[config.mk]
export PLATFORM = asap7
export DESIGN_NAME = dmem_arbiter
export DESIGN_NICKNAME = d
export VERILOG_FILES = /design/src/rtl/dmem_arb_pkg.sv /design/src/rtl/dmem_arb_pick.sv /design/src/rtl/dmem_arbiter.sv
export SDC_FILE = /design/constraint.sdc
export NUM_CORES = 1
export LEC_CHECK = 0
export BUFFER_PORTS_ARGS = -buffer_cell BUFx2_ASAP7_75t_R
export CORE_ASPECT_RATIO = 0.5
export CORE_MARGIN = 1
export CORE_UTILIZATION = 52
export CORNER = BC
export CTS_BUF_LIST = BUFx4_ASAP7_75t_R BUFx8_ASAP7_75t_R
export DETAILED_ROUTE_END_ITERATION = 7
export HOLD_SLACK_MARGIN = 10.0
export PLACE_DENSITY = 0.92
export SETUP_SLACK_MARGIN = 2.0
export SYNTH_ARGS = -nofsm -noshare
export SYNTH_HDL_FRONTEND = slang
export SYNTH_SLANG_ARGS = --single-unit
[constraint.sdc]
# times in ps, capacitances in fF
create_clock -name i_clk -period 230 [get_ports i_clk]
set_input_delay 46 -clock i_clk [delete_from_list [all_inputs] [get_ports i_clk]]
set_output_delay 46 -clock i_clk [all_outputs]
set_load 5 [all_outputs]
[src/rtl/dmem_arb_pkg.sv]
// dmem_arb_pkg: shared types and constants for the data-memory arbiter.
package dmem_arb_pkg;
   typedef enum logic [1:0] {IDLE, ACCESS, RESP} arb_state_e;
   typedef struct packed {
      logic [31:0] addr;
      logic [31:0] wdata;
      logic [1:0]  size;
      logic        sext;
      logic        wren;
   } lsu_req_t;
   localparam logic [1:0] SZ_BYTE = 2'b00;
   localparam logic [1:0] SZ_HALF = 2'b01;
   localparam logic [1:0] SZ_WORD = 2'b10;
endpackage

[src/rtl/dmem_arb_pick.sv]
// dmem_arb_pick: winner selection; fixed priority with a starvation override,
// or round robin when DMEM_ARB_RR_EN is defined.
module dmem_arb_pick #(
   parameter int MAX_WAIT = 8
) (
   input  logic i_clk,
   input  logic i_reset,
   input  logic i_p0_req,
   input  logic i_p1_req,
   input  logic i_opp,
   output logic o_p0_gnt,
   output logic o_p1_gnt
);
   logic p1_wins;
`ifdef DMEM_ARB_RR_EN
   logic last_q, last_d;
   assign p1_wins = i_p1_req & (~i_p0_req | ~last_q);
   always_comb last_d = o_p1_gnt ? 1'b1 : o_p0_gnt ? 1'b0 : last_q;
   always_ff @(posedge i_clk) last_q <= i_reset ? 1'b1 : last_d;
`else
   logic [7:0] wait_cnt_q, wait_cnt_d;
   assign p1_wins = i_p1_req & (~i_p0_req | (wait_cnt_q == 8'(MAX_WAIT)));
   // counts only lost opportunities; any idle gap on port 1 restarts the count
   always_comb wait_cnt_d = (~i_p1_req | o_p1_gnt) ? 8'd0 : i_opp ? wait_cnt_q + 8'd1 : wait_cnt_q;
   always_ff @(posedge i_clk) wait_cnt_q <= i_reset ? 8'd0 : wait_cnt_d;
`endif
   assign o_p1_gnt = i_opp & p1_wins;
   assign o_p0_gnt = i_opp & i_p0_req & ~p1_wins;
endmodule

[src/rtl/dmem_arbiter.sv]
// dmem_arbiter: shares one LSU access path between the core (port 0) and a DMA/debug
// master (port 1); DMEM_ARB_RR_EN selects round robin instead of fixed priority.
module dmem_arbiter
   import dmem_arb_pkg::*;
#(
   parameter int MAX_WAIT = 8
) (
   input  logic        i_clk,
   input  logic        i_reset,
   input  logic        i_p0_req,
   input  logic [31:0] i_p0_addr,
   input  logic [31:0] i_p0_wdata,
   input  logic [1:0]  i_p0_size,
   input  logic        i_p0_signed,
   input  logic        i_p0_wren,
   input  logic        i_p1_req,
   input  logic [31:0] i_p1_addr,
   input  logic [31:0] i_p1_wdata,
   input  logic [1:0]  i_p1_size,
   input  logic        i_p1_signed,
   input  logic        i_p1_wren,
   output logic        o_p0_gnt,
   output logic        o_p1_gnt,
   output logic        o_p0_rvalid,
   output logic        o_p1_rvalid,
   output logic [31:0] o_p0_rdata,
   output logic [31:0] o_p1_rdata,
   output logic [31:0] o_lsu_addr,
   output logic [31:0] o_lsu_st_data,
   output logic [1:0]  o_lsu_size,
   output logic        o_lsu_signed,
   output logic        o_lsu_wren,
   input  logic [31:0] i_lsu_ld_data
);
   arb_state_e  state_q, state_d;
   lsu_req_t    req_q, req_d;
   logic        owner_q;
   logic [31:0] p0_rdata_q, p1_rdata_q;
   logic        opp;
   // grants are suppressed during reset so nothing is accepted into a discarded access
   assign opp = ~i_reset & (state_q != ACCESS);
   dmem_arb_pick #(.MAX_WAIT(MAX_WAIT)) u_pick (
      .i_clk    (i_clk),
      .i_reset  (i_reset),
      .i_p0_req (i_p0_req),
      .i_p1_req (i_p1_req),
      .i_opp    (opp),
      .o_p0_gnt (o_p0_gnt),
      .o_p1_gnt (o_p1_gnt)
   );
   always_ff @(posedge i_clk) state_q <= i_reset ? IDLE : state_d;
   always_comb state_d = (state_q == ACCESS) ? RESP : (i_p0_req | i_p1_req) ? ACCESS : IDLE;
   always_comb begin
      o_lsu_wren  = (state_q == ACCESS) & req_q.wren;
      o_p0_rvalid = (state_q == RESP) & ~owner_q;
      o_p1_rvalid = (state_q == RESP) & owner_q;
   end
   always_comb req_d = o_p1_gnt ? lsu_req_t'{i_p1_addr, i_p1_wdata, i_p1_size, i_p1_signed, i_p1_wren}
                                : lsu_req_t'{i_p0_addr, i_p0_wdata, i_p0_size, i_p0_signed, i_p0_wren};
   always_ff @(posedge i_clk) begin
      if (i_reset) begin
         req_q      <= '0;
         owner_q    <= 1'b0;
         p0_rdata_q <= '0;
         p1_rdata_q <= '0;
      end else begin
         if (o_p0_gnt | o_p1_gnt) begin
            req_q   <= req_d;
            owner_q <= o_p1_gnt;
         end
         if (state_q == ACCESS && !owner_q) p0_rdata_q <= req_q.wren ? 32'd0 : i_lsu_ld_data;
         if (state_q == ACCESS && owner_q) p1_rdata_q <= req_q.wren ? 32'd0 : i_lsu_ld_data;
      end
   end
   assign o_lsu_addr    = req_q.addr;
   assign o_lsu_st_data = req_q.wdata;
   assign o_lsu_size    = req_q.size;
   assign o_lsu_signed  = req_q.sext;
   assign o_p0_rdata    = p0_rdata_q;
   assign o_p1_rdata    = p1_rdata_q;
endmodule

; After elaboration in Yosys (flattened, before gate mapping)
; Cells that the tools add are included.
; Widths: inputs -> output; s select.
[word_totals]
ff_bits = 143
in_bits = 172
output_inout_bits = 136
word_cells = 42
[op_classes]
add_sub_neg = 1
eq_ne = 4
muxes = 4
bitwise_logic = 17
reduce_logical = 5
[op_table]
columns = cell, count
row1 = $mux 68, 1
row2 = $mux 32, 1
row3 = $add 8x1->8 const B, 1
row4 = $and 1x1->1, 8
row5 = $eq 8x4->1 const B, 1
row6 = $not 1->1, 5
row7 = $or 1x1->1, 4
row8 = $reduce_or 2->1, 2
row9 = $eq 2x1->1 const B, 1
row10 = $eq 2x2->1 const B, 1
row11 = $logic_and 1x1->1, 2
row12 = $mux 2, 1
row13 = $ne 2x1->1 const B, 1
row14 = $logic_not 1->1, 1
row15 = $mux 1, 1

; Longest topological paths before layout
; Gate-level depths: netlist of the first run.
[depth]
word_depth = 6
ltp_mapped = 8
ltp_nobuf = 5

; By module
; A second synthesis of the first run with hierarchy kept.
[hier_totals]
hier_cells = 969
area_unflattened_um2 = 111.974
[modules_own_cells]
columns = mod, instances, cells_per_inst, area_each_um2, seq_area_each_um2
row1 = dmem_arbiter, 1, 925, 105.690, 39.366
row2 = dmem_arb_pick, 1, 44, 6.284, 2.333

; Worst setup path after synthesis of the first run
; Ideal clock, no wire load.
[synth_path]
kind = register to output
from = register state_q[0]
to = output o_p0_gnt
t_arrival_ps = 191.2
t_required_ps = 184.0
slack_ps = -7.2
stages_incl_launch_ff = 9
n_path_buf = 3
path_cell_list = DFFHQNx1 INVx3 AO21x1 BUFx6f OR3x1 BUFx6f AND2x2 BUFx3 INVx1
[synth_between]
elab_chain_len = 4
[synth_lines]
columns = element, line
row1 = start: declaration, dmem_arbiter.sv:35  ; arb_state_e state_q, state_d;
row2 = start signal: assignment, dmem_arbiter.sv:51  ; always_ff @(posedge i_clk) state_q <= i_reset ? IDLE : state_d;
row3 = $ne 2x1->1, dmem_arbiter.sv:41  ; assign opp = ~i_reset & (state_q != ACCESS);
row4 = $and 1x1->1, dmem_arbiter.sv:41
row5 = $and 1x1->1 (2 in a row), dmem_arb_pick.sv:28  ; assign o_p0_gnt = i_opp & i_p0_req & ~p1_wins;
row6 = end: declaration, dmem_arbiter.sv:22  ; output logic o_p0_gnt,
; No other way between the ends.

; Worst setup path after layout of the first run
[layout_path]
from = register u_pick.wait_cnt_q[0]
to = output o_p1_gnt
[layout_between]
elab_chain_len = 4
[layout_lines]
columns = element, line
row1 = start: declaration, dmem_arb_pick.sv:21  ; logic [7:0] wait_cnt_q, wait_cnt_d;
row2 = start signal: assignment, dmem_arb_pick.sv:25  ; always_ff @(posedge i_clk) wait_cnt_q <= i_reset ? 8'd0 : wait_cnt_d;
row3 = $eq 8x4->1, dmem_arb_pick.sv:22  ; assign p1_wins = i_p1_req & (~i_p0_req | (wait_cnt_q == 8'(MAX_WAIT)));
row4 = $or 1x1->1, dmem_arb_pick.sv:22
row5 = $and 1x1->1, dmem_arb_pick.sv:22
row6 = $and 1x1->1, dmem_arb_pick.sv:27  ; assign o_p1_gnt = i_opp & p1_wins;
row7 = end: declaration, dmem_arbiter.sv:23  ; output logic o_p1_gnt,
; No other way between the ends.

==> results of run 1 <==
## registers in the layout, indices dropped and copies added (netlist names)
| name | flops |
|---|---|
| o_lsu_size | 2 |
| u_pick.wait_cnt_q | 8 |
| o_lsu_addr | 32 |
| req_q | 1 |
| owner_q | 1 |
| o_lsu_signed | 1 |
| o_lsu_st_data | 32 |
| o_p1_rdata | 32 |
| o_p0_rdata | 32 |
| state_q | 2 |
## routing by layer
layer | track usage [%] | routed length, um
M7 | 0 | 0
M6 | 0 | 0
M5 | 5.70 | 201
M4 | 4.61 | 311
M3 | 25.3 | 1420
M2 | 23.2 | 845
## logic make-up (layout without fill, tap and decap cells)
kind of cell | Yosys count | after routing | share of synthesized area (%)
flops | 143 | 143 | 39.2
compound gates | 210 | 210 | 21.1
simple gates | 284 | 284 | 23.5
xor+xnor | 4 | 4 | 0.603
buf+inv | 276 | 611 | 15.6
## through the flow
step                hold slack, ps  utilization (%)
global route                  10.2             67.9
detailed placement            44.6             61.5
floorplan                     43.3                -
finish                        13.8             67.9
CTS                           10.0             66.8
global placement              44.3             61.5
## worst paths after layout
check	from	end	slack [ps]	cells after the start
worst max-delay path	u_pick.wait_cnt_q[0]$_SDFFE_PP0P_	o_p1_gnt	-20	6
worst min-delay path	i_lsu_ld_data[14]	o_p0_rdata[14]$_SDFFE_PP0P_	14	3
worst max register to register	u_pick.wait_cnt_q[0]$_SDFFE_PP0P_	o_lsu_size[0]$_SDFFE_PP0P_	-3	8
worst min register to register	o_p1_rdata[28]$_SDFFE_PP0P_	o_p1_rdata[28]$_SDFFE_PP0P_	45	2
## cell usage in the layout (no fill, tap or decap), drive strengths merged
cell type	instances
AND2	7
AND3	71
AO21	65
BUF	462
DFFHQN	143
INV	149
NAND2	124
NAND3	1
NOR2	1
OA21	14
OA211	126
OAI21	4
OAI22	1
OR2	1
OR3	76
OR4	1
OR5	2
XNOR2	2
XOR2	2
## final cells by class
| class | count | share of cell area [%] |
|---|---|---|
| clock inverters | 10 | 0.555 |
| inverters | 139 | 4.50 |
| repair buffers | 440 | 24.9 |
| flip-flops and latches | 143 | 30.5 |
| clock buffers | 22 | 2.60 |
| well taps | 74 | 1.58 |
| multi-input cells | 498 | 35.3 |
## critical path, stage by stage (launching register included)
cell and delay, ps:
DFFHQNx1 43, NAND2x1 8, OR5x1 39, BUFx3 17, AND2x4 14, NOR2x1 7
BUFx3 17
## power breakdown
part           total, mW  switching [mW]  internal (mW)
logic              0.727           0.379          0.349
registers           1.10          0.0554           1.04
clock network      0.787           0.371          0.416
## repair_timing
action	4_1_cts	5_1_grt
setup buffers	6	6
hold buffers	79	18
hold endpoints to repair	79	31
pin swaps	5	4
setup endpoints to repair	2	20
resized for setup	7	6
==> run metrics, run 1 <==
share of cells above drive strength 1 50.6%; arrival time at the worst endpoint 204 ps; outcome complete, but fails checks; Max clock buf depth 2; Min Clock Period, post-route 250 ps; FF+latch count, synth 143; Antenna Nets Post-Route 0; Post-synth top flop DFFHQNx1; Tcrit/Tclk final 109%; Worst VDD drop 6.36 mV; worst slew pin tran 107 ps; vias post-DR 9493; first-pass GRT wire length 4260 um; Post-Layout Cell Count 1326; core area 201 um^2; Fin. Hold Viols 0; commonest cells in the netlist DFFHQNx1 (143), INVx1 (138), BUFx2 (130), OA211x2 (126), NAND2x1 (124); number of CTS-inserted buffers 17; Final Wtd Congestion 0.574; crit path launch type flip-flop; final worst slack -20.2 ps; Post-synth ARST share 0%; RSZ-0062 raised after global routing yes; Rel. slew slack 66.7%; sequential area share after synthesis 39.2%; Starting Density 52.8%; Syn Area/Cell 0.116 um^2; failing checks setup timing; post-route setup TNS -47.6 ps; Yosys warnings 1; Cell variety after synth 22; cell count after synthesis 917; IO Pins 308; Power Total 2.61 mW; synth top area cells DFFHQNx1 (39%), OA211x2 (14%), NAND2x1 (10%); maximum clock rate 4000 MHz; Worst EP required 184 ps; worst-skew pair later-pin latency 57 ps; pre-CTS setup slack 17.5 ps; Yosys top cell by area DFFHQNx1; multi-input logic area 48.3 um^2; vias in the first global route 9266; cell leakage power 85.9 nW; Worst-path clk slew 13 ps; Placement Cell Area 124 um^2; H-Tree Depth 4; fillcell total 866; largest net degree at the start of global routing 84; Yosys top cell area share 39.2%; Crit Path Category flip-flop to primary output; setup violators final 8; DRC errors left 0; Overall Global Routing Usage 12.0%; First-pass DRT Iterations 4; Reg area 41.7 um^2; Syn Nets 1089; worst hold path type input pin to flip-flop; crit path max fanout 2; Layout area overhead 28.6%; ANT cells 0; pwr/cell area 19100 nW/um^2; Max-cap violations 0; Detailed Route WL 2780 um; Worst Setup End Kind primary output; die area 269 um^2; clk sink count 143; Final Instance Area 137 um^2; Root Buffer BUFx4; TritonCTS clock tree built; total congestion overflow 0; 1st-iter DRT viols 211; Vert. Die Dim 12.1 um; Placed Cells 1185; Final Skew 3.32 ps; Die W 22.2 um; Mapped Area 106 um^2; cell with the most instances after synthesis DFFHQNx1; Site Rows 37; WL per Instance 2.10 um; Final Max Slew Viols 0; Via-to-Cell Ratio 7.16; IO buf count 307; DP HPWL 1870 um; post-layout net count 1411
No activity file was read; power rests on OpenSTA's default activity.
==> run 2: changes to the inputs <==
--- a/config.mk
+++ b/config.mk
@@ -8,13 +8,12 @@
 export BUFFER_PORTS_ARGS = -buffer_cell BUFx2_ASAP7_75t_R
 export CORE_ASPECT_RATIO = 0.5
 export CORE_MARGIN = 1
-export CORE_UTILIZATION = 52
+export CORE_UTILIZATION = 51
 export CORNER = BC
-export CTS_BUF_LIST = BUFx4_ASAP7_75t_R BUFx8_ASAP7_75t_R
 export DETAILED_ROUTE_END_ITERATION = 7
 export HOLD_SLACK_MARGIN = 10.0
-export PLACE_DENSITY = 0.92
-export SETUP_SLACK_MARGIN = 2.0
+export PLACE_DENSITY = 0.91
+export SETUP_SLACK_MARGIN = 15.0
 export SYNTH_ARGS = -nofsm -noshare
 export SYNTH_HDL_FRONTEND = slang
 export SYNTH_SLANG_ARGS = --single-unit
==> run 2 against run 1 <==
Compared with the run above: global-route usage up 0.36 points; register-to-register slack lost 15 ps; hold slack gained 1.1 ps; sequential share of layout area shrank 0.43 points; critical path depth unchanged; die area increased by 1.7%; routed wire length increased by 1.2%; the run still ends with setup timing unresolved; via count shrank 0.20%; clock-buffer cell count unchanged; total power rose by 11%; first-iteration DRC count increased by 8.1%.
==> run metrics, run 2 (synthesis gave the netlist of run 1 again) <==
Global Route M2 Usage 24.1% (was 23.2%); die area 274 um^2 (was 269 um^2); Placed Cells 1183 (was 1185); clk sink count 143 (unchanged); final core occ 68.2% (was 67.9%); post-layout net count 1412 (was 1411); Worst VDD drop 8.84 mV (was 6.36 mV); Post-Layout Cell Count 1327 (was 1326); outcome complete, but fails checks (unchanged); Final Max Slew Viols 0 (unchanged); RSZ-0062 raised after global routing yes (unchanged); Antenna Nets Post-Route 0 (unchanged); M4 Track Usage GR 4.11% (was 4.61%); DP HPWL 1890 um (was 1870 um); post-route setup TNS -379 ps (was -47.6 ps); total congestion overflow 0 (unchanged); cell leakage power 87.4 nW (was 85.9 nW); Via-to-Cell Ratio 7.14 (was 7.16); worst hold path type input pin to flip-flop (unchanged); final worst slack -22.1 ps (was -20.2 ps); TritonCTS clock tree built (unchanged); setup violators final 32 (was 8); first-pass GRT wire length 4430 um (was 4260 um); crit path launch type flip-flop (unchanged); maximum clock rate 3970 MHz (was 4000 MHz); GR peak layer M3 (unchanged); share of cells above drive strength 1 50.5% (was 50.6%); fillcell total 857 (was 866); most common cell after layout, fill and taps aside BUFx2 (unchanged); Die W 22.4 um (was 22.2 um); Overall Global Routing Usage 12.4% (was 12.0%); ANT cells 0 (unchanged); Max-cap violations 0 (unchanged); Root Buffer BUFx4 (unchanged); Layout area overhead 30.4% (was 28.6%); Detailed Route WL 2820 um (was 2780 um); Tcrit/Tclk final 110% (was 109%); Final Instance Area 139 um^2 (was 137 um^2); Worst Setup End Kind primary output (unchanged); Starting Density 52.3% (was 52.8%); crit path max fanout 2 (unchanged); Final Wtd Congestion 0.551 (was 0.574); Placement Cell Area 123 um^2 (was 124 um^2); Final Skew 3.71 ps (was 3.32 ps); First-pass DRT Iterations 5 (was 4); WL per Instance 2.12 um (was 2.10 um); Power Total 2.91 mW (was 2.61 mW); M3 GRT Util 25.5% (was 25.3%); failing checks setup timing (unchanged); M3 WL 1370 um (was 1420 um); vias in the first global route 9301 (was 9266); H-Tree Depth 4 (unchanged); DRC errors left 0 (unchanged); Worst EP required 184 ps (about the same); Vert. Die Dim 12.2 um (was 12.1 um); Crit Path Category flip-flop to primary output (unchanged); Site Rows 37 (unchanged); Rel. slew slack 52.9% (was 66.7%); wl on M2 873 um (was 845 um); worst-skew pair later-pin latency 62 ps (was 57 ps); IO buf count 307 (unchanged); vias post-DR 9474 (was 9493); core area 203 um^2 (was 201 um^2); 1st-iter DRT viols 228 (was 211); Worst-path clk slew 13 ps (about the same); number of CTS-inserted buffers 17 (unchanged); worst slew pin tran 151 ps (was 107 ps); pwr/cell area 21000 nW/um^2 (was 19100 nW/um^2); most frequent cells in the layout BUFx2 (404), DFFHQNx1 (142), INVx1 (135) (was BUFx2 (402), DFFHQNx1 (142), INVx1 (135)); largest net degree at the start of global routing 98 (was 84); Min Clock Period, post-route 252 ps (was 250 ps); Max clock buf depth 2 (unchanged); WL M4 300 um (was 311 um); IO Pins 308 (unchanged); Fin. Hold Viols 0 (unchanged); arrival time at the worst endpoint 206 ps (was 204 ps)
-- run 2: changes by cell type in the layout (fill, tap and decap cells not counted), moves of 4 or more --
cell | before | now
BUFx8 | 18 | 0
BUFx10 | 0 | 16
BUFx6f | 12 | 20
INVx5 | 0 | 5
BUFx3 | 22 | 18
INVx4 | 4 | 0
-- run 2: layout make-up --
type	count	area, um^2	area share [%]
clock buffer	22	4.99	3.60
clock inverter	10	1.43	1.03
multi-input combinational	498	48.3	34.8
timing repair buffer	441	33.9	24.4
inverter	139	6.20	4.47
sequential	143	41.7	30.1
tap	74	2.16	1.56
-- run 2: routing by layer --
layer	vias up	part of all wire, %
M2	4816	31
M5	0	9.6
M6	0	0
M7	-	0
M4	253	11
M3	780	49
M1	3625	-
-- run 2: worst paths after layout --
kind | to | start | cells after the start | slack (ps)
hold reg to reg | o_p1_rdata[0]$_SDFFE_PP0P_ | o_p1_rdata[0]$_SDFFE_PP0P_ | 2 | 45
setup reg to reg | o_lsu_st_data[18]$_SDFFE_PP0P_ | state_q[1]$_SDFF_PP0_ | 6 | -18
setup / recovery | o_p0_gnt | u_pick.wait_cnt_q[6]$_SDFFE_PP0P_ | 6 | -22
hold / removal | owner_q$_SDFFE_PP0P_ | i_reset | 4 | 15
-- run 2: critical path: stages, from the launching register on --
cell	delay (ps)
DFFHQNx1	42
NAND2x1	8
OR5x1	40
NAND3x1	16
AND2x4	18
INVx5	5
BUFx6f	13
-- run 2: power breakdown --
part           switching (mW)  internal (mW)
clock network           0.434          0.651
logic                   0.380          0.347
registers              0.0553           1.04
total                   0.868           2.04
-- run 2: repair_timing --
item                                    in CTS  in global routing
hold buffers                               101                  0
gates resized for setup                      9                  5
pin swaps                                    4                  4
hold endpoints to repair                   133                  0
endpoints found under the setup margin       5                  5
setup buffers                               11                  0
-- run 2: stage by stage --
step	hold slack [ps]	setup WS, ps
after floorplan	43.3	13.7
after global placement	44.2	20.5
after detailed placement	44.7	16.3
after CTS	11.7	-23.3
after global routing	10.3	-29.8
final	14.8	-22.1
==> run 3: changes to the inputs <==
--- a/config.mk
+++ b/config.mk
@@ -6,7 +6,6 @@
 export NUM_CORES = 1
 export LEC_CHECK = 0
 export BUFFER_PORTS_ARGS = -buffer_cell BUFx2_ASAP7_75t_R
-export CORE_ASPECT_RATIO = 0.5
 export CORE_MARGIN = 1
 export CORE_UTILIZATION = 51
 export CORNER = BC
==> run 3 against run 2 <==
Compared with the run above: the flow still finishes with violations (setup timing); routed wire length is 3.4% higher; total power is 1.4% lower; flip-flop and latch count stayed put; fmax is 0.57% lower; clock-buffer cell count is 2 lower; hold slack better by 0.45 ps; setup slack worse by 1.5 ps; critical path depth stayed put; sequential power hardly changed; via count is 1.7% higher; first-iteration DRC count is 2.2% higher; critical path type unchanged; largest power group unchanged.
==> run metrics, run 3 (synthesis gave the netlist of run 1 again) <==
Worst Hold Launch i_p0_addr[27] (was i_reset); crit path max fanout 2 (unchanged); Worst Setup End Kind primary output (unchanged); RSZ-0062 raised after global routing yes (unchanged); vias post-DR 9636 (was 9474); cells on worst reg2reg path 8 (was 6); core area 206 um^2 (was 203 um^2); most frequent cells in the layout BUFx2 (403), DFFHQNx1 (142), INVx1 (135) (was BUFx2 (404), DFFHQNx1 (142), INVx1 (135)); Starting Density 51.7% (was 52.3%); 1st-iter DRT viols 233 (was 228); worst slew pin tran 115 ps (was 151 ps); Tcrit/Tclk final 110% (about the same); vias in the first global route 9062 (was 9301); DRC errors left 0 (unchanged); Psw 0.902 mW (was 0.868 mW); Global Route M2 Usage 26.0% (was 24.1%); Crit Path Category flip-flop to primary output (unchanged); Worst-path clk slew 15 ps (was 13 ps); Antenna Nets Post-Route 0 (unchanged); arrival time at the worst endpoint 208 ps (was 206 ps); wl on M2 916 um (was 873 um); Vert. Die Dim 16.4 um (was 12.2 um); Via-to-Cell Ratio 7.01 (was 7.14); M3 GRT Util 24.9% (was 25.5%); Site Rows 53 (was 37); Max clock buf depth 2 (unchanged); Rel. slew slack 64.0% (was 52.9%); Root Buffer BUFx4 (unchanged); First-pass DRT Iterations 4 (was 5); Final Instance Area 141 um^2 (was 139 um^2); clk sink count 143 (unchanged); final core occ 68.6% (was 68.2%); most common cell after layout, fill and taps aside BUFx2 (unchanged); TritonCTS clock tree built (unchanged); Reg2Reg Launch Point u_pick.wait_cnt_q[2]$_SDFFE_PP0P_ (was state_q[1]$_SDFF_PP0_); Placement Cell Area 125 um^2 (was 123 um^2); final worst slack -23.5 ps (was -22.1 ps); first-pass GRT wire length 4410 um (was 4430 um); DP HPWL 1930 um (was 1890 um); ANT cells 0 (unchanged); worst-skew pair later-pin latency 62 ps (about the same); Min Clock Period, post-route 254 ps (was 252 ps); GR peak layer M2 (was M3); Comb power frac 25.6% (was 25.0%); pwr/cell area 20300 nW/um^2 (was 21000 nW/um^2); Final Max Slew Viols 0 (unchanged); WL per Instance 2.12 um (about the same); worst hold path type input pin to flip-flop (unchanged); failing checks setup timing (unchanged); Placed Cells 1221 (was 1183); IO buf count 307 (unchanged); Layout area overhead 32.7% (was 30.4%); Worst Hold Path Cells 3 (was 4); Detailed Route WL 2910 um (was 2820 um); M4 Track Usage GR 6.36% (was 4.11%); H-Tree Depth 4 (unchanged); crit path launch type flip-flop (unchanged); post-route setup TNS -45.3 ps (was -379 ps); post-layout net count 1427 (was 1412); share of cells above drive strength 1 51.3% (was 50.5%); cell leakage power 88.6 nW (was 87.4 nW); Cell Int Power 1.97 mW (was 2.04 mW); Die W 16.4 um (was 22.4 um); fillcell total 840 (was 857); WL M4 440 um (was 300 um); setup violators final 2 (was 32); Worst EP required 184 ps (about the same); Final Wtd Congestion 0.579 (was 0.551); Worst Hold End o_lsu_addr[27]$_SDFFE_PP0P_ (was owner_q$_SDFFE_PP0P_); Worst R2R Setup Slack 4 ps (was -18 ps); maximum clock rate 3940 MHz (was 3970 MHz); switching fraction of total power 31.4% (was 29.8%); Power Total 2.87 mW (was 2.91 mW); outcome complete, but fails checks (unchanged); Overall Global Routing Usage 12.7% (was 12.4%); number of CTS-inserted buffers 17 (unchanged); Worst VDD drop 6.26 mV (was 8.84 mV); Max-cap violations 0 (unchanged); Fin. Hold Viols 0 (unchanged); die area 270 um^2 (was 274 um^2); IO Pins 308 (unchanged); Final Skew 4.17 ps (was 3.71 ps); Post-Layout Cell Count 1374 (was 1327); largest net degree at the start of global routing 74 (was 98); r2r endpoint o_lsu_st_data[18]$_SDFFE_PP0P_ (unchanged); M3 WL 1380 um (was 1370 um); total congestion overflow 0 (unchanged); Clk pwr share 36.1% (was 37.3%); Seq pwr share 38.3% (was 37.8%)
## run 3: cell types whose count changed in the layout (fill, tap and decap cells not counted), moves of 2 or more
cell          change
BUFx3            +16
CKINVDCx6p67      +3
INVx6             +3
BUFx24            -2
BUFx6f            -2
INVx5             -2
## run 3: final cells by class
cell class | count | area, um^2 | share of cell area (%)
Clock buffer | 20 | 4.27 | 3.03
Clock inverter | 12 | 2.23 | 1.58
Tap cell | 106 | 3.09 | 2.19
Multi-Input combinational cell | 498 | 48.3 | 34.3
Sequential cell | 143 | 41.7 | 29.6
Inverter | 139 | 6.20 | 4.39
Timing Repair Buffer | 456 | 35.2 | 25.0
## run 3: worst max path at each step
stage	from	end	slack [ps]	cells after the start
after floorplan	state_q[0]$_SDFF_PP0_	o_p0_gnt	14	8
after global placement	u_pick.wait_cnt_q[1]$_SDFFE_PP0P_	o_lsu_addr[30]$_SDFFE_PP0P_	22	6
after detailed placement	u_pick.wait_cnt_q[1]$_SDFFE_PP0P_	o_lsu_addr[7]$_SDFFE_PP0P_	19	6
after CTS	state_q[0]$_SDFF_PP0_	o_p0_gnt	-26	6
after global routing	u_pick.wait_cnt_q[5]$_SDFFE_PP0P_	o_p1_gnt	-30	6
final	u_pick.wait_cnt_q[2]$_SDFFE_PP0P_	o_p1_gnt	-24	6
## run 3: through the flow
| step | hold slack, ps | setup slack, ps |
|---|---|---|
| 2_1_floorplan | 43.3 | 13.7 |
| 3_3_place_gp | 44.6 | 21.9 |
| 3_5_place_dp | 44.9 | 19.2 |
| 4_1_cts | 13.1 | -25.7 |
| 5_1_grt | 11.3 | -30.1 |
| 6_report | 15.3 | -23.5 |
## run 3: critical path: stages, from the launching register on
cell and delay (ps):
DFFHQNx1 42, NAND2x1 7, OR5x1 38, BUFx3 17, AND2x4 15, NOR2x2 9
BUFx6f 15
## run 3: routing by layer
metal	part of all wire (%)	vias up
M5	6.1	0
M3	47	875
M1	-	3655
M2	31	4915
M6	0	0
M7	0	-
M4	15	191
## run 3: power groups by stage
stage               combinational (mW)  sequential [mW]  clock [mW]
global route                     0.758             1.10        1.07
floorplan                        0.530             1.12           0
finish                           0.735             1.10        1.04
global placement                 0.667             1.12           0
detailed placement               0.672             1.13           0
CTS                              0.719             1.10        1.04
## run 3: repair_timing
item	4_1_cts	5_1_grt
cloned	0	3
pin swaps	5	4
endpoints found under the setup margin	4	68
hold endpoints to repair	132	0
setup buffers	10	7
gates resized for setup	13	17
hold buffers	101	0
